`src/rtl/instr_fetch.sv`:
```
// Instruction fetch stage: issues sequential fetches, buffers {pc, instr} in a 2-entry FIFO, handles redirects.
// Optional IF_PERF_CNT_EN enables the saturating backpressure cycle counter on perf_stall_cnt.
module instr_fetch #(
    parameter int PCW = 12,
    parameter int IW  = 32
) (
    input  logic           clk,
    input  logic           rst,
    input  logic [PCW-1:0] pc_q,
    output logic [PCW-1:0] pc_d,
    output logic [PCW-1:0] imem_addr,
    input  logic [IW-1:0]  imem_rdata,
    input  logic           redirect_valid,
    input  logic [PCW-1:0] redirect_target,
    output logic           inst_valid,
    output logic [IW-1:0]  inst_data,
    output logic [PCW-1:0] inst_pc,
    input  logic           inst_ready,
    output logic [15:0]    perf_stall_cnt
);

    typedef enum logic [1:0] {
        S_IDLE,
        S_FETCH,
        S_FLUSH
    } state_e;

    state_e         state_q, state_d;
    logic [1:0]     count_q, count_d;
    logic           inflight_q;
    logic [PCW-1:0] infl_pc_q;
    logic [PCW-1:0] fifo_pc_q   [2];
    logic [PCW-1:0] fifo_pc_d   [2];
    logic [IW-1:0]  fifo_data_q [2];
    logic [IW-1:0]  fifo_data_d [2];

    logic       pop;
    logic       push;
    logic       issue;
    logic [2:0] demand;
    logic [1:0] occ_after_pop;

    assign imem_addr  = pc_q;
    assign inst_valid = (count_q != 2'd0);
    assign inst_pc    = fifo_pc_q[0];
    assign inst_data  = fifo_data_q[0];

    assign pop    = inst_valid && inst_ready;
    // A response arriving in a redirect cycle belongs to the old stream and is dropped.
    assign push   = inflight_q && !redirect_valid;
    assign demand = {1'b0, count_q} + {2'b00, inflight_q} - {2'b00, pop};
    assign issue  = (state_q == S_FETCH) && !redirect_valid && (demand < 3'd2);

    // NOTE: every always_comb output gets a default first so no path can infer a latch.
    always_comb begin
        state_d = state_q;
        unique case (state_q)
            S_IDLE:  state_d = S_FETCH;
            S_FETCH: if (redirect_valid) state_d = S_FLUSH;
            S_FLUSH: if (!redirect_valid) state_d = S_FETCH;
            default: state_d = S_IDLE;
        endcase
    end

    always_comb begin
        if (!rst) begin
            pc_d = '0;
        end else if (redirect_valid) begin
            pc_d = redirect_target;
        end else if (issue) begin
            pc_d = pc_q + PCW'(1);
        end else begin
            pc_d = pc_q;
        end
    end

    always_comb begin
        fifo_pc_d     = fifo_pc_q;
        fifo_data_d   = fifo_data_q;
        occ_after_pop = count_q - {1'b0, pop};
        count_d       = occ_after_pop;
        if (pop) begin
            fifo_pc_d[0]   = fifo_pc_q[1];
            fifo_data_d[0] = fifo_data_q[1];
        end
        if (redirect_valid) begin
            count_d = 2'd0;
        end else if (push) begin
            if (occ_after_pop == 2'd0) begin
                fifo_pc_d[0]   = infl_pc_q;
                fifo_data_d[0] = imem_rdata;
            end else begin
                fifo_pc_d[1]   = infl_pc_q;
                fifo_data_d[1] = imem_rdata;
            end
            count_d = occ_after_pop + 2'd1;
        end
    end

    // NOTE: the FIFO storage is reset too, because the head drives inst_pc/inst_data which must read zero in reset.
    always_ff @(posedge clk or negedge rst) begin
        if (!rst) begin
            state_q     <= S_IDLE;
            count_q     <= 2'd0;
            inflight_q  <= 1'b0;
            infl_pc_q   <= '0;
            fifo_pc_q   <= '{default: '0};
            fifo_data_q <= '{default: '0};
        end else begin
            state_q     <= state_d;
            count_q     <= count_d;
            inflight_q  <= issue;
            infl_pc_q   <= pc_q;
            fifo_pc_q   <= fifo_pc_d;
            fifo_data_q <= fifo_data_d;
        end
    end

`ifdef IF_PERF_CNT_EN
    logic [15:0] stall_cnt_q;

    always_ff @(posedge clk or negedge rst) begin
        if (!rst) begin
            stall_cnt_q <= 16'd0;
        end else if (inst_valid && !inst_ready && (stall_cnt_q != 16'hFFFF)) begin
            stall_cnt_q <= stall_cnt_q + 16'd1;
        end
    end

    assign perf_stall_cnt = stall_cnt_q;
`else
    assign perf_stall_cnt = 16'd0;
`endif

endmodule
```
`config.mk`:
```
export PLATFORM = ihp-sg13g2
export DESIGN_NAME = instr_fetch
export DESIGN_NICKNAME = d
export VERILOG_FILES = /design/src/rtl/instr_fetch.sv
export SDC_FILE = /design/constraint.sdc
export NUM_CORES = 1
export LEC_CHECK = 0
export BUFFER_PORTS_ARGS = -buffer_cell sg13g2_buf_1
export CORE_UTILIZATION = 48
export DETAILED_ROUTE_END_ITERATION = 12
export PLACE_DENSITY_LB_ADDON = 0.1
export SLEW_MARGIN = 20
export SYNTH_ARGS = -nofsm -noshare
export SYNTH_HDL_FRONTEND = slang
export SYNTH_SLANG_ARGS = --single-unit
```
`constraint.sdc`:
```
create_clock -name clk -period 1.2 [get_ports clk]
set_input_delay 0.24 -clock clk [delete_from_list [all_inputs] [get_ports clk]]
set_output_delay 0.24 -clock clk [all_outputs]
set_load 0.01 [all_outputs]
```
* Yosys cells after proc, flatten, opt, wreduce, memory -nomap -nowiden
Cells that the tools add are included.
** Storage, ports and cells
- Bits in read-only memories :: 0
- Register bits :: 105
- Bits of input ports :: 60
- Latch bits :: 0
- Word-level logic and storage cells :: 48
- Memory bits (writable) :: 0
- Memories kept :: 0
** Operators by class
- Shift-type cells :: 0
- Eq/ne operators :: 4
- Divide/modulo/power cells :: 0
- Muxes and demuxes :: 18
- $mul :: 0
- $lt $le $gt $ge :: 1
- Reduce and logical (&&, ||, !) cells :: 10
- Bitwise operators :: 2
- Add/subtract/negate cells :: 5
** Operator list (number)
- $mux 64 :: 2
- $mux 32 :: 3
- $mux 12 :: 6
- $mux 24 :: 2
- $add 12x1->12 const B :: 1
- $mux 2 :: 4
- $pmux 2 s3 :: 1
- $logic_and 1x1->1 :: 4
- $logic_not 2->1 :: 2
- $ne 2x2->1 const B :: 2
- $add 2x1->3 :: 1
- $lt 3x2->1 const B :: 1
- $reduce_and 3->1 :: 1
- $sub 3x1->3 :: 1
- $add 2x1->2 const B :: 1
- $eq 2x1->1 const B :: 1
- $eq 2x2->1 const B :: 1
- $not 1->1 :: 2
- $reduce_and 2->1 :: 1
- $reduce_bool 2->1 :: 1
- $sub 2x1->2 :: 1
- $logic_not 1->1 :: 1

* Longest topological paths before layout
Gate-level depths: netlist of run 1.
- Depth in word-level cells :: 8
- Depth in mapped cells :: 8
- Mapped depth without buffers :: 5

* Least setup slack after synthesis of run 1
No wires, ideal clock.
- Path kind :: input to output
- Start point :: input pc_q[5]
- End point :: output pc_d[8]
- Setup slack :: -0.001 ns
- Data arrival time :: 0.961 ns
- Stages :: 6
- Buffers on the path :: 1
- Path through :: and3_1 > buf_4 > and4_1 > nand4_1 > xor2_1 > a21oi_1
** Between the ends
- Word-level cells in the longest chain between the ends :: 4
** Ends and longest elaborated chain
- from (decl) :: line 9 : input logic [PCW-1:0] pc_q,
- $add 12x1->12 :: line 71 : pc_d = pc_q + PCW'(1);
- $mux 12 :: line 70 : end else if (issue) begin
- $mux 12 :: line 68 : end else if (redirect_valid) begin
- $mux 12 :: line 66 : if (!rst) begin
- to (decl) :: line 10 : output logic [PCW-1:0] pc_d,
No other way between the ends.

* Worst setup path after layout of run 1
- Start point :: register count_q[0]
- End point :: output pc_d[1]
** Between the ends
- Word-level cells in the longest chain between the ends :: 8
- Elaborated cells between the ends (all ways) :: 9
** Ends and longest elaborated chain
- from (decl) :: line 29 : logic [1:0] count_q, count_d;
- from (signal assigned) :: line 111 : count_q <= count_d;
- parallel branches: the longest is 2 deep, another holds $add 2x1->3
- $sub 3x1->3 (*) :: line 51 : assign demand = {1'b0, count_q} + {2'b00, inflight_q} - {2'b00, pop};
- $lt 3x2->1 (*) :: line 52 : assign issue = (state_q == S_FETCH) && !redirect_valid && (demand < 3'd2);
- $logic_and 1x1->1 (*) :: line 52
- net issue :: line 39 : logic issue;
- $mux 12 (*) :: line 70
- $mux 12 (*) :: line 68
- $mux 12 (*) :: line 66
Mark *: on every way through the listed nets, which the timed path passes.

==> results of run 1 <==
through the flow:
step	hold WS, ns	instance area [um2]	power [mW]	cells
after floorplan	0.2623	9758	8.209	540
after global placement	0.2707	10770	8.935	663
after detailed placement	0.2719	10790	8.994	666
after CTS	0.04147	11760	12.14	698
after global routing	0.04184	11960	12.70	702
final	0.06041	11960	12.15	702
critical path: cells and delay by family (launching register included):
family	cells	cell delay, ns
simple gates	3	0.24
flops	1	0.20
compound gates	2	0.20
buf+inv	3	0.29
cells in the mapped netlist:
cell	instances
and3_1	3
buf_4	10
nand2_1	47
nor2_2	2
mux2_1	44
dfrbpq_1	105
dlygate4sd2_1	1
xor2_1	5
inv_2	2
nand2b_1	1
tielo	1
nand2_2	2
xnor2_1	8
a221oi_1	1
nor4_1	5
buf_16	4
nor3_2	2
a21oi_2	1
a21oi_1	58
and4_1	2
inv_1	1
buf_1	72
and2_1	49
buf_8	11
nand3_1	5
nor2_1	5
or2_1	2
nand2b_2	1
o21ai_1	58
nor2b_2	2
buf_2	8
nand4_1	7
registers in the layout (all words and copies together) (netlist names):
name / cells
inst_pc: 12
inst_data: 32
count_q: 2
inflight_q: 1
infl_pc_q: 12
state_q: 2
fifo_data_q: 32
fifo_pc_q: 12
metal layers:
metal / vias to the layer above / global-route usage
Metal1: 2132 / -
Metal2: 1794 / 0.1948
Metal5: - / 0
Metal3: 23 / 0.1353
Metal4: 0 / 0
report_power, final:
part,switching (mW),total (mW),internal (mW)
Sequential,0.347,6.58,6.24
Combinational,1.18,2.54,1.36
Clock,1.02,3.03,2.01
Total,2.55,12.2,9.60
cells in the final DEF (no fill, tap or decap), drive strengths merged:
| cell | Yosys | routed |
|---|---|---|
| nor4 | 5 | 5 |
| nand2 | 49 | 49 |
| xor2 | 5 | 5 |
| or2 | 2 | 2 |
| buf | 105 | 261 |
| a221oi | 1 | 1 |
| o21ai | 58 | 58 |
| and4 | 2 | 2 |
| nand4 | 7 | 7 |
| nor2 | 7 | 7 |
| xnor2 | 8 | 8 |
| and2 | 49 | 49 |
| nand2b | 2 | 2 |
| nor2b | 2 | 2 |
| nor3 | 2 | 2 |
| tielo | 1 | 16 |
| a21oi | 59 | 59 |
| nand3 | 5 | 5 |
| mux2 | 44 | 44 |
| and3 | 3 | 3 |
| dfrbpq | 105 | 105 |
| inv | 3 | 10 |
final cells by class:
| class | count | area, um2 | share of cell area |
|---|---|---|---|
| multi-input combinational | 310 | 3355 | 0.2804 |
| sequential | 105 | 5149 | 0.4304 |
| inverter | 3 | 19.96 | 0.001668 |
| timing repair buffer | 244 | 2537 | 0.2120 |
| tie | 16 | 116.1 | 0.009706 |
| clock buffer | 17 | 749.3 | 0.06263 |
| clock inverter | 7 | 38.10 | 0.003185 |
repair_timing:
item / in CTS / in global routing
setup buffers: 8 / 7
pin swaps: 22 / 17
endpoints found under the setup margin: 16 / 55
resized for setup: 27 / 23
kinds of logic (layout without fill, tap and decap cells):
group                  Yosys count  after routing  share of synthesized area
multiplexers                    44             44                    0.08278
AO/OA/AOI/OAI                  118            118                     0.1121
flip-flops                     105            105                     0.5334
XOR/XNOR                        13             13                    0.01957
other                            1             16                  0.0007526
AND/OR/NAND/NOR                135            135                     0.1253
buffers and inverters          109            271                     0.1261
final timing paths:
kind | to | cells past startpoint | startpoint
setup / recovery | pc_d[1] | 8 | count_q[0]
hold / removal | infl_pc_q[11] | 1 | pc_q[11]
setup reg to reg | inst_data[7] | 11 | count_q[0]
hold reg to reg | inst_pc[7] | 2 | infl_pc_q[7]
max in group asynchronous | fifo_pc_q[0] | 5 | rst
min in group asynchronous | inflight_q | 1 | rst
==> results.md, run 1 <==
* Outcome: finished with violations
* Failing checks: max-fanout violations, negative setup slack
* CTS Hold Bufs at 0
* FF+latch count, synth at 105
* Ant. Diodes at 0
* Final core area utilization at 0.6062
* Starting density of the core at 0.4886
* H-tree Lvls at 4
* LEAKAGE at 571.0 nW
* Setup WS pre-CTS at -0.2533 ns
* Max layer used: Metal4
* Critical path launch point type: register
* Antenna violations before repair at 0
* Unique masters post-synth at 32
* GPL Wtd Cong at 0.5574
* HPWL after DPL at 14330 um
* Sequential area share after synthesis at 0.5334
* Well-Tap Cells at 0
* Chip width at 176.7 um
* Synth top area cells: dfrbpq_1 53%, mux2_1 8.3%, a21oi_1 5.5%, o21ai_1 5.5%, buf_1 5.4%
* Slew Limit Fails at 0
* WL Metal4 at 76 um
* Final hold vios at 0
* WL Metal2 at 9909 um
* I/O Buffers at 128
* Later-pin clock latency in the skew report at 0.29 ns
* First-pass GRT wire length at 29330 um
* Cts bufs inserted at 17
* DR iter-0 viols at 133
* RSZ-0062 raised after global routing: yes
* Setup TNS at -2.867 ns
* Yosys top cell by area: dfrbpq_1
* DR vias/cell at 5.625
* Mean Syn Cell Area at 18.37 um2
* Root Driver: buf_8
* Ys Warns at 1
* WP data required at 0.96 ns
* Grt ovf at 0
* Clock sink count at 105
* Critical Path AT at 1.22 ns
* Final worst-path cycle share at 1.213
* Via count of the first global-routing pass at 4391
* Worst-Margin Slew at 0.2435 ns
* Share of layout cells above drive strength 1 at 0.1738
* Clock skew at 0.003907 ns
* Slowest CP cell: dfrbpq_2
* Setup ws final at -0.2553 ns
* Kind of critical path: register to output pin
* Final wirelength at 18450 um
* Pwr dens at 1016 mW/mm2
* Final nets at 757
* Boundary Pins at 145
* Crit path cell chain: buf_1 > nand2b_2 > a21oi_2 > buf_2 > nor3_2 > nand2_1 > a221oi_1 > buf_2
* Clk slew on worst S/H paths at 0.03 ns
* Core Rows at 37
* DR pass1 iterations at 4
* Setup crit end kind: output pin
* Area grow syn2layout at 24.06%
* Min Tclk post-route at 1.455 ns
* Fill count at 1049
* FF-to-FF setup slack at 0.06 ns
* Post-route ant nets at 0
* Synthesized area at 0.009644 mm2
* VDD IR max at 31.85 mV
* Critical path's largest stage delay at 0.20 ns
* Final setup viols at 12
* Core ar. at 0.01974 mm2
* DR vias at 3949
* Die H at 176.7 um
* CTS Buffer Depth at 2
* Remaining DRCs at 0
* Metal3 WL post-DR at 8466 um
* Slew Limit Headroom at 0.9029
* Max Freq at 0.6871 GHz
* Largest net degree at the start of global routing at 17
* CTS tree: done
* Share of the synthesized area in the top cell type at 0.5334
* Hold Path Class: primary input to register
* Die Area at 0.03124 mm2
* Global-route usage over all layers at 0.08106
* Most frequent CP cell: buf_2
* CP max FO at 4
* Max capacitance violation total at 0
* Gate count of the mapped netlist at 525
* Avg WL per Cell at 26.28 um
* Max-fanout violation count at 1
Power figures use the tool's default switching activity.
==> inputs of run 2 (changes only) <==
- BUFFER_PORTS_ARGS: -buffer_cell sg13g2_buf_1 -> -buffer_cell sg13g2_buf_2
==> results.md, run 2 (synthesized netlist as in run 1, its figures left out) <==
* Outcome: finished with violations
* Failing checks: max-fanout violations, negative setup slack
* Sw Ratio at 0.2066
* Die Area at 0.03124 mm2
* Min Tclk post-route at 1.525 ns
* Final Non-Filler Cells at 715
* CTS Buffer Depth at 2
* Hold Path Class: primary input to register
* Max capacitance violation total at 0
* Setup WS pre-CTS at -0.1970 ns
* WL Metal4 at 78 um
* Pint at 9.635 mW
* Core ar. at 0.01974 mm2
* Most common cell after layout, fill and taps aside: buf_2
* Commonest non-fill, non-tap cells in the layout: 151 x buf_2, 102 x dfrbpq_1, 73 x buf_1
* Clk slew on worst S/H paths at 0.03 ns
* Setup crit end kind: output pin
* Sw power at 2.510 mW
* Worst r2r src: count_q[0]
* Die H at 176.7 um
* Remaining DRCs at 0
* Root Driver: buf_8
* WL Metal2 at 10100 um
* Share of layout cells above drive strength 1 at 0.3147
* Critical Path AT at 1.29 ns
* Combinational power share at 0.210
* Pwr dens at 1014 mW/mm2
* Post-route ant nets at 0
* Boundary Pins at 145
* Cts bufs inserted at 17
* Clock sink count at 105
* Final nets at 770
* Hold slack at 0.05870 ns
* Max layer used: Metal4
* RSZ-0062 raised after global routing: yes
* Later-pin clock latency in the skew report at 0.30 ns
* DR vias/cell at 5.558
* Worst Hold End: infl_pc_q[11]
* Final worst-path cycle share at 1.271
* Max Freq at 0.6556 GHz
* Setup ws final at -0.3253 ns
* Final setup viols at 13
* CP max FO at 6
* H-tree Lvls at 4
* Avg WL per Cell at 25.57 um
* Slew Limit Fails at 0
* Largest net degree at the start of global routing at 17
* Via count of the first global-routing pass at 4326
* CTS tree: done
* First-pass GRT wire length at 28630 um
* DR iter-0 viols at 147
* DR vias at 3974
* Slowest CP cell: dfrbpq_2
* Critical path's largest stage delay at 0.20 ns
* WP data required at 0.96 ns
* Final hold vios at 0
* Max-fanout violation count at 1
* Area grow syn2layout at 24.18%
* Final core area utilization at 0.6067
* Well-Tap Cells at 0
* Clock group share of total power at 0.247
* Final wirelength at 18290 um
* Slew Limit Headroom at 0.9105
* Cells on worst reg2reg path at 17
* LEAKAGE at 575.4 nW
* HP Start: pc_q[11]
* Clock skew at 0.01875 ns
* HPWL after DPL at 14190 um
* Core Rows at 37
* Fill count at 1021
* Placed cell count at 663
* Starting density of the core at 0.4886
* FF-to-FF End: count_q[0]
* Worst-Margin Slew at 0.2245 ns
* FF-to-FF setup slack at -0.22 ns
* Kind of critical path: register to output pin
* Ant. Diodes at 0
* Antenna violations before repair at 0
* Grt ovf at 0
* Critical path launch point type: register
* VDD IR max at 8.545 mV
* Flop pwr share at 0.543
* GPL Wtd Cong at 0.5603
* Global-route usage over all layers at 0.08030
* I/O Buffers at 128
* Metal3 WL post-DR at 8105 um
* DR pass1 iterations at 4
* Hold path cells at 1
* Chip width at 176.7 um
* Crit path cell chain: buf_1 > nor2b_2 > buf_2 > nor2_2 > buf_1 > nor4_2 > xnor2_1 > a21oi_1 > buf_2
-- run 2: how the worst max path moves through the flow --
stage / depth (start not counted) / slack (ns) / to / from
floorplan: 6 / 0.02 / pc_d[8] / pc_q[5]
global placement: 8 / -0.21 / pc_d[7] / pc_q[2]
detailed placement: 8 / -0.20 / pc_d[7] / pc_q[2]
CTS: 7 / -0.28 / pc_d[5] / count_q[0]
global route: 9 / -0.39 / pc_d[9] / count_q[0]
finish: 9 / -0.33 / pc_d[9] / count_q[0]
-- run 2: worst max-delay path: cells and delay by family (launching register included) --
family | cells | cell delay, ns
compound gates | 1 | 0.07
xor+xnor | 1 | 0.12
buf+inv | 4 | 0.36
flops | 1 | 0.20
simple gates | 3 | 0.25
-- run 2: through the flow --
stage | TNS [ns] | power [mW] | instance area, um2
after floorplan | 0 | 8.209 | 9758
after global placement | -3.012 | 9.020 | 10860
after detailed placement | -2.964 | 9.081 | 10860
after CTS | -3.312 | 12.22 | 11910
after global routing | -4.580 | 12.70 | 11980
final | -3.680 | 12.15 | 11980
-- run 2: power by group through the flow --
stage / Clock (mW) / Sequential (mW) / Combinational [mW]
6_report: 3.00 / 6.60 / 2.55
5_1_grt: 3.19 / 6.68 / 2.82
4_1_cts: 3.06 / 6.61 / 2.55
3_5_place_dp: 0 / 6.64 / 2.44
3_3_place_gp: 0 / 6.62 / 2.40
2_1_floorplan: 0 / 6.50 / 1.71
-- run 2: final cells by class --
class                           instances  area (um2)  area share
Inverter                                3       19.96    0.001667
Clock inverter                          7       38.10    0.003182
Sequential cell                       105        5149      0.4300
Timing Repair Buffer                  257        2551      0.2130
Multi-Input combinational cell        310        3351      0.2798
Tie cell                               16       116.1    0.009697
Clock buffer                           17       749.3     0.06258
-- run 2: what timing repair did --
action / in CTS / in global routing
gates resized for setup: 8 / 8
hold buffers: 0 / 0
endpoints found under the setup margin: 12 / 20
setup buffers: 24 / 5
pin swaps: 18 / 17
-- run 2: routing by layer --
metal	track usage	up-vias
Metal2	0.2019	1801
Metal1	-	2154
Metal3	0.1272	19
Metal5	0	-
Metal4	0	0
==> inputs of run 3 (changes only) <==
- CTS_BUF_LIST: not set -> sg13g2_buf_16
- clock period: 1.2 -> 1.9 ns (I/O delays scaled with it)
==> results.md, run 3 (synthesized netlist as in run 1, its figures left out) <==
* Max capacitance violation total at 0
* Critical Path AT at 1.33 ns
* Final core area utilization at 0.5575
* Combinational power share at 0.186
* Final wirelength at 17880 um
* Grt ovf at 0
* Sw power at 1.545 mW
* Starting density of the core at 0.4886
* Setup TNS at 0 ns
* Final setup viols at 0
* Root Driver: buf_16
* Worst-Margin Slew at 0.2946 ns
* Boundary Pins at 145
* HPWL after DPL at 14080 um
* Post-CTS sizing at 0
* Commonest non-fill, non-tap cells in the layout: 135 x buf_2, 105 x dfrbpq_1, 58 x a21oi_1, 58 x o21ai_1, 57 x buf_1
* Chip width at 176.7 um
* Antenna violations before repair at 0
* DR vias at 3780
* Die Area at 0.03124 mm2
* Avg WL per Cell at 27.51 um
* FF-to-FF End: inst_pc[10]
* FF-to-FF setup slack at 0.58 ns
* VDD IR max at 8.472 mV
* Critical path capture point: pc_d[7]
* Ant. Diodes at 0
* Pint at 5.943 mW
* CTS tree: done
* Final nets at 705
* Global-route usage over all layers at 0.07871
* Clock sink count at 105
* CTS Buffer Depth at 2
* Min Tclk post-route at 1.714 ns
* Area grow syn2layout at 14.11%
* Kind of critical path: primary input to output pin
* LEAKAGE at 614.0 nW
* Remaining DRCs at 0
* Core ar. at 0.01974 mm2
* CP startpoint: pc_q[0]
* Post-route ant nets at 0
* Hold Path Class: primary input to register
* Via count of the first global-routing pass at 4161
* Cts bufs inserted at 17
* CTS Hold Bufs at 0
* RSZ-0062 raised after global routing: no
* Core Rows at 37
* Clock skew at 0.007907 ns
* Clk slew on worst S/H paths at 0.02 ns
* Dpl cell area at 0.01020 mm2
* Postcts setup bufs at 0
* Cells on worst reg2reg path at 8
* DR iter-0 viols at 147
* Failing checks: max-fanout violations
* Flop pwr share at 0.556
* Fill count at 1088
* Critical path launch point type: primary input
* Later-pin clock latency in the skew report at 0.22 ns
* Pwr dens at 680.5 mW/mm2
* H-tree Lvls at 4
* Largest net degree at the start of global routing at 17
* Max Freq at 0.5834 GHz
* DR vias/cell at 5.815
* Slew Limit Headroom at 0.8825
* First-pass GRT wire length at 28040 um
* Max-fanout violation count at 1
* Sw Ratio at 0.2063
* WP data required at 1.52 ns
* Die H at 176.7 um
* HP Start: pc_q[1]
* DR pass1 iterations at 4
* Worst r2r src: count_q[1]
* CP max FO at 7
* Slew Limit Fails at 0
* FF+latch area at 0.005144 mm2
* GPL Wtd Cong at 0.5600
* Outcome: finished with violations
* I/O Buffers at 128
* Area of the multi-input gates at 0.003277 mm2
* Fin area at 0.01100 mm2
* Setup crit end kind: output pin
* Share of layout cells above drive strength 1 at 0.2523
* Most common cell after layout, fill and taps aside: buf_2
* Well-Tap Cells at 0
* Clock group share of total power at 0.258
* Final worst-path cycle share at 0.9022
* Final hold vios at 0
## run 3: cell count changes in the layout (fill, tap and decap cells not counted), moves of 2 or more
cell / previous run / this run
buf_4: 14 / 0
dfrbpq_2: 3 / 0
a21oi_2: 3 / 1
a21oi_1: 56 / 58
buf_8: 20 / 0
nor4_2: 5 / 0
buf_1: 73 / 57
buf_2: 151 / 135
dfrbpq_1: 102 / 105
nor4_1: 0 / 5
## run 3: power by group through the flow
stage	registers [mW]	clock network, mW	logic, mW
4_1_cts	4.18	1.96	1.42
3_3_place_gp	4.18	0	1.39
2_1_floorplan	4.10	0	1.08
3_5_place_dp	4.19	0	1.41
5_1_grt	4.22	2.04	1.56
6_report	4.17	1.93	1.39
## run 3: how the worst min path moves through the flow
| stage | end | slack, ns | depth (start not counted) |
|---|---|---|---|
| 2_1_floorplan | inst_pc[0] | 0.26 | 2 |
| 3_3_place_gp | inst_pc[11] | 0.27 | 2 |
| 3_5_place_dp | inst_pc[9] | 0.27 | 2 |
| 4_1_cts | infl_pc_q[2] | 0.26 | 1 |
| 5_1_grt | infl_pc_q[9] | 0.25 | 1 |
| 6_report | infl_pc_q[1] | 0.28 | 1 |
## run 3: cell type report
type | instances | area share
flip-flops and latches | 105 | 0.4674
multi-input cells | 310 | 0.2978
repair buffers | 192 | 0.1489
clock buffers | 17 | 0.07007
tie cells | 16 | 0.01055
clock inverters | 7 | 0.003463
inverters | 3 | 0.001814
## run 3: worst max-delay path, stage by stage
cell and delay, ns:
buf_2 0.08, and3_1 0.20, buf_1 0.13, nand3_1 0.08
nor4_1 0.15, xnor2_1 0.13, a21oi_1 0.08, buf_2 0.10
## run 3: per-layer routing
metal | global-route usage | up-vias | wire [um]
Metal2 | 0.1895 | 1718 | 9219
Metal5 | 0 | - | 0
Metal4 | 0 | 0 | 181
Metal3 | 0.1312 | 33 | 8481
Metal1 | - | 2029 | -
## run 3: through the flow
stage          power, mW  setup WS, ns  cells  hold slack [ns]
6_report           7.489        0.1859    650           0.2777
5_1_grt            7.825       0.07163    650           0.2548
4_1_cts            7.558        0.1824    650           0.2602
3_5_place_dp       5.603        0.1882    626           0.2736
3_3_place_gp       5.568        0.2014    625           0.2679
2_1_floorplan      5.184        0.4193    540           0.2623
